$ cat config.mk
export PLATFORM = asap7
export DESIGN_NAME = idwt_frame_sequencer
export DESIGN_NICKNAME = d
export VERILOG_FILES = /design/src/rtl/idwt_frame_sequencer.sv
export SDC_FILE = /design/constraint.sdc
export NUM_CORES = 1
export LEC_CHECK = 0
export BUFFER_PORTS_ARGS = -buffer_cell BUFx4_ASAP7_75t_R
export CAP_MARGIN = 20
export CORE_AREA = 1 1 9.3 9.5
export CORNER = WC
export CTS_BUF_LIST = BUFx8_ASAP7_75t_R
export DETAILED_ROUTE_END_ITERATION = 6
export DIE_AREA = 0 0 10.3 10.5
export PLACE_DENSITY = 0.57
export SYNTH_ARGS = -nofsm -noshare
export SYNTH_HDL_FRONTEND = slang
export SYNTH_SLANG_ARGS = --single-unit
$ cat constraint.sdc
# times in ps, capacitances in fF
create_clock -name HCLK -period 520 [get_ports HCLK]
set_input_delay 52 -clock HCLK [delete_from_list [all_inputs] [get_ports HCLK]]
set_output_delay 52 -clock HCLK [all_outputs]
set_load 5 [all_outputs]
$ cat src/rtl/idwt_frame_sequencer.sv
// idwt_frame_sequencer: streams one frame of L/H coefficient beats into the inverse-DWT writer, column-major
module idwt_frame_sequencer #(
  parameter int WIDTH          = 20,
  parameter int HEIGHT         = 30,
  parameter int START_UP_DELAY = 100,
  parameter int HSYNC_DELAY    = 160,
  parameter int DONE_TIMEOUT   = 1024
) (
  input  logic       HCLK,
  input  logic       HRESETn,
  input  logic       start,
  input  logic       abort,
  input  logic       src_valid,
  output logic       src_ready,
  output logic       wr_hsync,
  output logic [7:0] col_idx,
  output logic [8:0] row_idx,
  input  logic       wr_done,
  output logic       busy,
  output logic       frame_done,
  output logic       err
);
  localparam int SG_MAX = START_UP_DELAY > HSYNC_DELAY ? START_UP_DELAY : HSYNC_DELAY;
  localparam int MAX_D  = SG_MAX > DONE_TIMEOUT ? SG_MAX : DONE_TIMEOUT;
  localparam int CW     = $clog2(MAX_D + 1);
  localparam logic [CW-1:0] SU_END   = CW'(START_UP_DELAY - 1);
  localparam logic [CW-1:0] GAP_END  = CW'(HSYNC_DELAY - 1);
  localparam logic [CW-1:0] TO_END   = CW'(DONE_TIMEOUT - 1);
  localparam logic [7:0]    LAST_COL = 8'(WIDTH / 2 - 1);
  localparam logic [8:0]    LAST_ROW = 9'(HEIGHT - 2);
  localparam logic [2:0] IDLE = 3'd0, STARTUP = 3'd1, XFER = 3'd2, GAP = 3'd3, WAIT_DONE = 3'd4, DONE = 3'd5;
  logic [2:0]    state_q, state_d;
  logic [CW-1:0] cnt_q, cnt_d;
  logic [7:0]    col_q, col_d;
  logic [8:0]    row_q, row_d;
  logic          err_q, err_d;
  logic          beat, last_row, last_col;
  assign src_ready  = state_q == XFER;
  assign beat       = src_valid & src_ready;
  assign wr_hsync   = beat;
  assign col_idx    = col_q;
  assign row_idx    = row_q;
  assign busy       = state_q != IDLE;
  assign frame_done = state_q == DONE;
  assign err        = err_q;
  assign last_row   = row_q == LAST_ROW;
  assign last_col   = col_q == LAST_COL;
  always_comb begin
    state_d = state_q;
    cnt_d   = cnt_q;
    col_d   = col_q;
    row_d   = row_q;
    err_d   = err_q;
    case (state_q)
      IDLE: if (start) begin
        state_d = START_UP_DELAY == 0 ? XFER : STARTUP;
        cnt_d   = '0;
        col_d   = '0;
        row_d   = '0;
        err_d   = 1'b0;
      end
      STARTUP: begin
        cnt_d   = cnt_q == SU_END ? '0 : cnt_q + 1'b1;
        state_d = cnt_q == SU_END ? XFER : STARTUP;
      end
      XFER: if (beat) begin
        row_d   = last_row ? '0 : row_q + 9'd2;
        col_d   = last_row ? (last_col ? '0 : col_q + 1'b1) : col_q;
        state_d = !last_row ? XFER : last_col ? WAIT_DONE : HSYNC_DELAY == 0 ? XFER : GAP;
      end
      GAP: begin
        cnt_d   = cnt_q == GAP_END ? '0 : cnt_q + 1'b1;
        state_d = cnt_q == GAP_END ? XFER : GAP;
      end
      WAIT_DONE: begin
        // wr_done wins over a timeout landing on the same cycle
        cnt_d   = (wr_done || cnt_q == TO_END) ? '0 : cnt_q + 1'b1;
        state_d = wr_done ? DONE : cnt_q == TO_END ? IDLE : WAIT_DONE;
        err_d   = err_q | (!wr_done && cnt_q == TO_END);
      end
      DONE:    state_d = IDLE;
      default: state_d = IDLE;
    endcase
    if (abort) begin
      state_d = IDLE;
      cnt_d   = '0;
      col_d   = '0;
      row_d   = '0;
      err_d   = err_q;
    end
  end
  always_ff @(posedge HCLK) begin
    if (!HRESETn) begin
      state_q <= IDLE;
      cnt_q   <= '0;
      col_q   <= '0;
      row_q   <= '0;
      err_q   <= 1'b0;
    end else begin
      state_q <= state_d;
      cnt_q   <= cnt_d;
      col_q   <= col_d;
      row_q   <= row_d;
      err_q   <= err_d;
    end
  end
endmodule

==> summary.md, run 1 <==
| Metric | Value |
|---|---|
| Clock skew | 3.01 ps |
| Min Tclk post-route | 493 ps |
| Root buf cell | BUFx8 |
| Detail Route Antenna Nets | 0 |
| Global-route wire length before repair | 800 µm |
| Max_slew headroom | 0.579 |
| CTS Buf Count | 5 |
| Min-delay src | abort |
| Crit-path slowest cell | DFFHQNx1 |
| Rows | 31 |
| Via count | 1859 |
| Clock Pin Slew Worst Setup and Hold Paths | 21 ps |
| Setup bufs post-CTS | 0 |
| Post-synthesis register bit count | 31 |
| Post-synthesis sequential area ratio | 0.340 |
| Crit path launch type | flop |
| Syn Std Cell Area | 26.6 µm² |
| Port bufs | 26 |
| Largest net degree at the start of global routing | 22 |
| Final setup fails | 0 |
| RePlAce Congestion | 0.520 |
| Clock Path Buffers | 2 |
| Critical register-to-register path startpoint | state_q[2]$_SDFFE_PP0P_ |
| Net Count, Synth | 219 |
| Max Cap Viol | 0 |
| Hold Crit Class | in -> reg |
| Starting Density | 0.384 |
| Pleak | 465 nW |
| DP Area | 30.3 µm² |
| Most frequent cells in the layout | INVx1 (31), DFFHQNx1 (31), BUFx4 (26) |
| M2 WL | 210 µm |
| H-tree Lvls | 2 |
| Cell Count, Final, Fillers Out | 302 |
| Slowest stage delay, CP | 118 ps |
| Clock Sinks | 31 |
| Fin crit share | 0.948 |
| Max IR drop VDD | 0.856 mV |
| Post-synthesis area per instance | 0.125 µm² |
| WL M3 | 223 µm |
| Drt wl/cell | 1.60 µm |
| Dpl hpwl | 368 µm |
| Finished Cell Area | 31.3 µm² |
| CP Max Fanout | 9 |
| Kind of critical path | reg -> out |
| Iter 0 DRT Violations | 25 |
| M4 WL | 35 µm |
| Synthesis-to-layout area growth | 17.8% |
| Worst skew pair latency | 66 ps |
| Antenna fix cells | 0 |
| Power per cell area | 3560 nW/µm² |
| Gr usage total | 0.0572 |
| Primary FF master, synth | DFFHQNx1 |
| Post-synthesis async set-or-reset flop share | 0 |
| Final hold vios | 0 |
| DIE WIDTH | 10.3 µm |
| Core area | 69.2 µm² |
| Fin Setup TNS | 0 ps |
| Hold bufs inserted after CTS | 0 |
| Final Hold Slack | 51.9 ps |
| Die height | 10.5 µm |
| Max-slew violation count | 0 |
| CP arrival | 441 ps |
| DRC Markers | 0 |
| Cts repair resizes | 0 |
| Final-layout fill cell count | 358 |
| Synth Warn # | 1 |
| Ordered list of cells on the worst path | NAND2x1 -> BUFx2 -> OR2x2 -> INVx2 -> AND2x2 -> BUFx4 |
| Via density | 6.16 |
| RSZ-0062 raised after global routing | false |
| Synth Instances | 213 |
| Overflow after GRT | 0 |
| Worst-Margin Slew | 135 ps |
| Die area | 108 µm² |
| CP endpoint kind | primary output |
| # IOs | 28 |
| CTS tree | built |
| Drt first pass iters | 2 |
| Setup crit start | state_q[0]$_SDFFE_PP0P_ |
| Yosys cell types | 38 |
| Fmax | 2.03 GHz |
| Share of layout cells above drive strength 1 | 0.388 |
| Final WS setup | 27.1 ps |
| Final #Nets | 245 |
| Data required time of the worst path | 468 ps |
| Dpl ws | 60.8 ps |
| Vias in the first global route | 1754 |
| Placed Cells | 294 |
| Status | finished, final reports clean |
| Final Routed Wirelength | 482 µm |
cells by family after synthesis:
kind of cell    share of synthesized area
xor+xnor                           0.0801
simple gates                        0.358
flops                               0.340
buf+inv                            0.0965
other cells                       0.00165
compound gates                      0.124
metrics by stage:
step                      total power, mW  utilization
after detailed placement           0.0671        0.438
after CTS                           0.113        0.453
after global routing                0.115        0.453
final                               0.111        0.453
after floorplan                    0.0658            -
after global placement             0.0672        0.438
sequential cells by signal, indices dropped and copies added, names as in the netlist:
register	count
state_q	3
cnt_q	11
err	1
col_idx	8
row_idx	8
per-layer routing:
metal	global-route usage	part of all wire	vias to the layer above
M1	-	-	778
M2	0.132	0.44	982
M3	0.106	0.46	80
M4	0.0250	0.073	19
M5	0.0156	0.025	0
M6	0	0	0
M7	0	0	-
final cells by class:
cell class,instances,area (µm²),share of cell area
Multi-Input combinational cell,137,14.9,0.477
Timing Repair Buffer,31,3.02,0.0964
Tap cell,62,1.81,0.0578
Inverter,32,1.44,0.0461
Tie cell,1,0.0437,0.00140
Sequential cell,31,9.04,0.289
Clock inverter,3,0.146,0.00466
Clock buffer,5,0.875,0.0279
worst paths after layout:
path,end,slack [ps],cells after the start
worst max-delay path,wr_hsync,27,6
worst min-delay path,err$_SDFFE_PN0P_,52,2
worst max register to register,cnt_q[7]$_SDFFE_PP0P_,63,6
worst min register to register,cnt_q[6]$_SDFFE_PP0P_,112,2
critical path, delay by kind of cell, from the launching register on:
family	cells	cell delay [ps]
buf+inv	3	125
flops	1	118
simple gates	3	129
power by group:
group          switching [mW]  total [mW]  internal (mW)  leakage (nW)
Clock                  0.0197      0.0461         0.0265          17.9
Combinational         0.00491     0.00872        0.00344           369
Sequential           0.000396      0.0565         0.0561          77.9
Total                  0.0250       0.111         0.0859           465
synth_stat cells (2+ instances only):
master | count | share of area
BUFx2 | 7 | 0.019
OR5x1 | 5 | 0.022
AND4x1 | 4 | 0.015
AND2x2 | 13 | 0.043
XNOR2x2 | 6 | 0.036
BUFx6f | 3 | 0.016
INVx2 | 3 | 0.0066
INVx1 | 29 | 0.048
AND3x2 | 7 | 0.027
OAI21x1 | 7 | 0.031
DFFHQNx1 | 31 | 0.34
BUFx3 | 2 | 0.0066
AND5x1 | 4 | 0.018
AO21x1 | 6 | 0.020
XNOR2x1 | 3 | 0.020
AND4x2 | 5 | 0.022
NOR3x1 | 2 | 0.012
OA21x2 | 3 | 0.012
OR2x4 | 2 | 0.0088
OR4x1 | 6 | 0.023
OR2x2 | 4 | 0.013
AND3x1 | 10 | 0.033
AO32x1 | 2 | 0.0088
XOR2x2 | 4 | 0.024
NAND2x1 | 8 | 0.026
AOI21x1 | 3 | 0.013
NOR2x1 | 6 | 0.020
OR3x1 | 15 | 0.049
OA211x2 | 4 | 0.018
No activity file was read; power rests on OpenSTA's default activity.
==> run 2, diff against run 1 <==
Settings changed: CORE_AREA 1 1 9.3 9.5 to 1 1 10.6 10.8, DIE_AREA 0 0 10.3 10.5 to 0 0 11.6 11.8, PLACE_DENSITY 0.57 to 0.45, REMOVE_ABC_BUFFERS set to 1.
==> run 2 against run 1 <==
- total power increased by 0.70%
- sequential share of layout area shrank 0.20 points
- global-route usage shrank 1.0 points
==> summary.md, run 2 (same netlist as run 1, synthesis figures left out) <==
| Metric | Value |
|---|---|
| Clock skew | 3.18 ps |
| Max-slew violation count | 0 |
| Worst-Margin Slew | 145 ps |
| Rows | 36 |
| Hold bufs inserted after CTS | 0 |
| Share of layout cells above drive strength 1 | 0.385 |
| Final #Nets | 244 |
| Data required time of the worst path | 468 ps |
| DIE WIDTH | 11.6 µm |
| Final hold vios | 0 |
| Fin Setup TNS | 0 ps |
| Power per cell area | 3560 nW/µm² |
| Largest net degree at the start of global routing | 22 |
| Via count | 1863 |
| Status | finished, final reports clean |
| H-tree Lvls | 2 |
| Gr usage total | 0.0472 |
| CP arrival | 439 ps |
| Most frequent cells in the layout | INVx1 (31), DFFHQNx1 (31), BUFx4 (26) |
| Min Tclk post-route | 491 ps |
| Slowest stage delay, CP | 118 ps |
| Antenna fix cells | 0 |
| Ordered list of cells on the worst path | NAND2x1 -> BUFx2 -> OR2x2 -> INVx2 -> AND2x2 -> BUFx4 |
| Synthesis-to-layout area growth | 18.6% |
| Biggest register | cnt_q |
| Drt first pass iters | 3 |
| Kind of critical path | reg -> out |
| RePlAce Congestion | 0.515 |
| Die height | 11.8 µm |
| CP Max Fanout | 9 |
| Clock Path Buffers | 2 |
| Worst skew pair latency | 67 ps |
| Fin crit share | 0.944 |
| Overflow after GRT | 0 |
| Max Cap Viol | 0 |
| Final setup fails | 0 |
| CTS Buf Count | 5 |
| Vias in the first global route | 1820 |
| Max IR drop VDD | 1.09 mV |
| Crit path launch type | flop |
| # IOs | 28 |
| Root buf cell | BUFx8 |
| Cts repair resizes | 0 |
| Dpl ws | 55.9 ps |
| Global-route wire length before repair | 832 µm |
| Pleak | 464 nW |
| Largest register FFs | 11 |
| Final Routed Wirelength | 509 µm |
| Detail Route Antenna Nets | 0 |
| Hold Crit Class | in -> reg |
| Crit-path slowest cell | DFFHQNx1 |
| Fmax | 2.04 GHz |
| CP endpoint kind | primary output |
| Die area | 137 µm² |
| Via density | 5.99 |
| RSZ-0062 raised after global routing | false |
| Drt wl/cell | 1.64 µm |
| Dpl hpwl | 381 µm |
| Max_slew headroom | 0.547 |
| Placed Cells | 303 |
| Iter 0 DRT Violations | 48 |
| CTS tree | built |
| Post-Route Utilization | 0.339 |
| Port bufs | 26 |
| Core area | 92.9 µm² |
| Cell Count, Final, Fillers Out | 311 |
| DRC Markers | 0 |
| Clock Pin Slew Worst Setup and Hold Paths | 20 ps |
| Setup bufs post-CTS | 0 |
| Clock Sinks | 31 |
| Starting Density | 0.286 |
| Final WS setup | 29.2 ps |
[run 2: cell types whose count changed in the layout (fill, tap and decap cells not counted), sizes merged]
cell / before / now
BUF: 36 / 35
[run 2: area by class of cell]
| cell class | instances | area [µm²] |
|---|---|---|
| tie | 1 | 0.0437 |
| fill | 468 | 61.4 |
| timing repair buffer | 30 | 2.95 |
| tap | 72 | 2.10 |
| multi-input combinational | 137 | 14.9 |
| inverter | 32 | 1.44 |
| clock buffer | 5 | 0.875 |
| clock inverter | 3 | 0.146 |
| sequential | 31 | 9.04 |
[run 2: stage by stage]
| stage | total power [mW] | area (µm²) | hold WS [ps] |
|---|---|---|---|
| 4_1_cts | 0.113 | 31.5 | 49.5 |
| 5_1_grt | 0.115 | 31.5 | 49.3 |
| 3_5_place_dp | 0.0672 | 30.5 | 112 |
| 2_1_floorplan | 0.0645 | 25.5 | 82.6 |
| 6_report | 0.112 | 31.5 | 50.9 |
| 3_3_place_gp | 0.0672 | 30.5 | 112 |
[run 2: path summary, 6_finish.rpt]
path,startpoint,end,slack [ps],cells past startpoint
max reg2reg,state_q[2]$_SDFFE_PP0P_,cnt_q[7]$_SDFFE_PP0P_,59,6
min,abort,err$_SDFFE_PN0P_,51,2
max,state_q[0]$_SDFFE_PP0P_,wr_hsync,29,6
min reg2reg,cnt_q[6]$_SDFFE_PP0P_,cnt_q[6]$_SDFFE_PP0P_,113,2
[run 2: report_power, final]
part | total (mW) | internal [mW] | switching (mW)
registers | 0.0565 | 0.0560 | 0.000397
logic | 0.00875 | 0.00344 | 0.00495
clock network | 0.0469 | 0.0265 | 0.0204
total | 0.112 | 0.0859 | 0.0257
[run 2: layer usage]
| metal | global-route usage | routed length, µm | vias to the layer above |
|---|---|---|---|
| M7 | 0 | 0 | - |
| M6 | 0 | 0 | 0 |
| M5 | 0.0172 | 19 | 0 |
| M4 | 0.0192 | 27 | 24 |
| M3 | 0.0956 | 253 | 62 |
| M2 | 0.0989 | 208 | 999 |
| M1 | - | - | 778 |
[run 2: worst max-delay path, delay by kind of cell, from the launching register on]
kind	cells	cell delay, ps
buffers and inverters	3	124
DFF	1	118
and+or+nand+nor	3	128
==> run 3, diff against run 2 <==
Settings changed: BUFFER_PORTS_ARGS -buffer_cell BUFx4_ASAP7_75t_R to -buffer_cell BUFx2_ASAP7_75t_R, GPL_ROUTABILITY_DRIVEN set to 0.
==> run 3 against run 2 <==
- highest routed layer unchanged
- worst setup slack better by 8.1 ps
- largest cell class unchanged
- sequential share of layout area up 0.55 points
- non-clock buffer count up 1
- clock skew down 0.63 ps
- critical path depth unchanged
- clock-buffer cell count up 1
- register-to-register slack better by 7 ps
- critical endpoint unchanged
- final area down 1.9%
- largest power group unchanged
- sequential cell count unchanged
- maximum frequency up 1.7%
==> summary.md, run 3 (same netlist as run 1, synthesis figures left out) <==
| Metric | Value |
|---|---|
| Hold Crit Class | in -> reg |
| Core area | 92.9 µm² |
| Hold bufs inserted after CTS | 0 |
| Die area | 137 µm² |
| Synthesis-to-layout area growth | 16.3% |
| Fmax | 2.07 GHz |
| Final #Nets | 245 |
| Worst hold stages | 2 |
| Max Cap Viol | 0 |
| Largest register FFs | 11 |
| Worst skew pair latency | 66 ps |
| Share of layout cells above drive strength 1 | 0.393 |
| Gr usage total | 0.0478 |
| Die height | 11.8 µm |
| Slowest stage delay, CP | 118 ps |
| Global-route wire length before repair | 845 µm |
| Largest net degree at the start of global routing | 22 |
| R2R setup slack | 66 ps |
| Antenna fix cells | 0 |
| Crit path launch type | flop |
| CTS Buf Count | 5 |
| M4 GRT Util | 0.0166 |
| Sequential power share | 0.491 |
| H-tree Lvls | 2 |
| Pleak | 425 nW |
| Vias in the first global route | 1857 |
| RSZ-0062 raised after global routing | false |
| GR Layer Usage M3 | 0.0965 |
| Logic pwr share | 0.072 |
| Ordered list of cells on the worst path | NAND2x1 -> BUFx2 -> OR2x2 -> INVx2 -> AND2x2 -> BUFx2 |
| Power per cell area | 3720 nW/µm² |
| Clock Sinks | 31 |
| Via count | 1871 |
| M2 WL | 202 µm |
| Final Routed Wirelength | 504 µm |
| DIE WIDTH | 11.6 µm |
| Cts repair resizes | 0 |
| Critical register-to-register path startpoint | state_q[1]$_SDFFE_PP0P_ |
| Iter 0 DRT Violations | 55 |
| Worst-Margin Slew | 140 ps |
| Internal power | 0.0900 mW |
| Rows | 36 |
| CP endpoint kind | primary output |
| Max_slew headroom | 0.561 |
| M2 Use GR | 0.101 |
| Final hold vios | 0 |
| Via density | 6.02 |
| CP Max Fanout | 9 |
| Drt wl/cell | 1.62 µm |
| CTS tree | built |
| Kind of critical path | reg -> out |
| M4 WL | 27 µm |
| Fin crit share | 0.928 |
| Worst Hold End | err$_SDFFE_PN0P_ |
| # IOs | 28 |
| Worst R2R Path Depth | 6 |
| CP arrival | 431 ps |
| Clock Path Buffers | 2 |
| Detail Route Antenna Nets | 0 |
| Status | finished, final reports clean |
| Finished Cell Area | 30.9 µm² |
| Clock Pin Slew Worst Setup and Hold Paths | 21 ps |
| Setup bufs post-CTS | 0 |
| Final WS setup | 37.3 ps |
| Clock Power Share | 0.437 |
| Max-slew violation count | 0 |
| Most frequent cells in the layout | DFFHQNx1 (31), BUFx2 (31), INVx1 (29) |
| Dpl ws | 63.9 ps |
| Sw Share | 0.214 |
| Min-delay src | abort |
| Root buf cell | BUFx8 |
| WL M3 | 254 µm |
| Max IR drop VDD | 1.10 mV |
| Min Tclk post-route | 483 ps |
| Data required time of the worst path | 468 ps |
| Clock skew | 2.55 ps |
| Overflow after GRT | 0 |
| Fin Setup TNS | 0 ps |
| R2r endpoint | col_idx[6]$_SDFFE_PP0P_ |
| Crit path top cell by count | BUFx2 |
| Biggest register | cnt_q |
| Final setup fails | 0 |
| DRC Markers | 0 |
| DP Area | 29.8 µm² |
| Port bufs | 26 |
| Dpl hpwl | 381 µm |
| Layer with the highest usage | M2 |
| Crit-path slowest cell | DFFHQNx1 |
| Starting Density | 0.286 |
| Psw | 0.0246 mW |
| Drt first pass iters | 4 |
## run 3: power groups by stage
| stage | clock network (mW) | logic (mW) | registers [mW] |
|---|---|---|---|
| 2_1_floorplan | 0 | 0.00607 | 0.0584 |
| 4_1_cts | 0.0514 | 0.00841 | 0.0565 |
| 3_5_place_dp | 0 | 0.00840 | 0.0584 |
| 6_report | 0.0503 | 0.00832 | 0.0565 |
| 5_1_grt | 0.0533 | 0.00889 | 0.0565 |
| 3_3_place_gp | 0 | 0.00843 | 0.0584 |
## run 3: layer usage
metal  share of wire  up-vias
M3              0.50       60
M6                 0        0
M2              0.40     1010
M7                 0        -
M4             0.054       24
M1                 -      777
M5             0.040        0
## run 3: how the worst max path moves through the flow
stage	end	from	slack [ps]
2_1_floorplan	col_idx[6]$_SDFFE_PP0P_	state_q[0]$_SDFFE_PP0P_	77
3_3_place_gp	cnt_q[7]$_SDFFE_PP0P_	state_q[1]$_SDFFE_PP0P_	68
6_report	wr_hsync	state_q[0]$_SDFFE_PP0P_	37
5_1_grt	wr_hsync	state_q[0]$_SDFFE_PP0P_	19
4_1_cts	wr_hsync	state_q[0]$_SDFFE_PP0P_	35
3_5_place_dp	cnt_q[7]$_SDFFE_PP0P_	state_q[1]$_SDFFE_PP0P_	64
## run 3: cell type report
type                    instances  area (µm²)
flip-flops and latches         31        9.04
clock inverters                 1      0.0583
well taps                      72        2.10
inverters                      32        1.44
fillers                       477        62.0
multi-input cells             137        14.9
tie cells                       1      0.0437
repair buffers                 31        2.26
clock buffers                   6        1.05
## run 3: per-stage QoR
stage	hold slack, ps	std cells	util	power [mW]
after floorplan	82.6	201	-	0.0645
after detailed placement	110	304	0.321	0.0668
after global routing	39.3	311	0.333	0.119
final	41.1	311	0.333	0.115
after global placement	111	304	0.321	0.0668
after CTS	39.9	311	0.333	0.116
## run 3: critical path, delay by kind of cell, from the launching register on
family,cells,cell delay [ps]
buf+inv,3,118
simple gates,3,126
flops,1,118
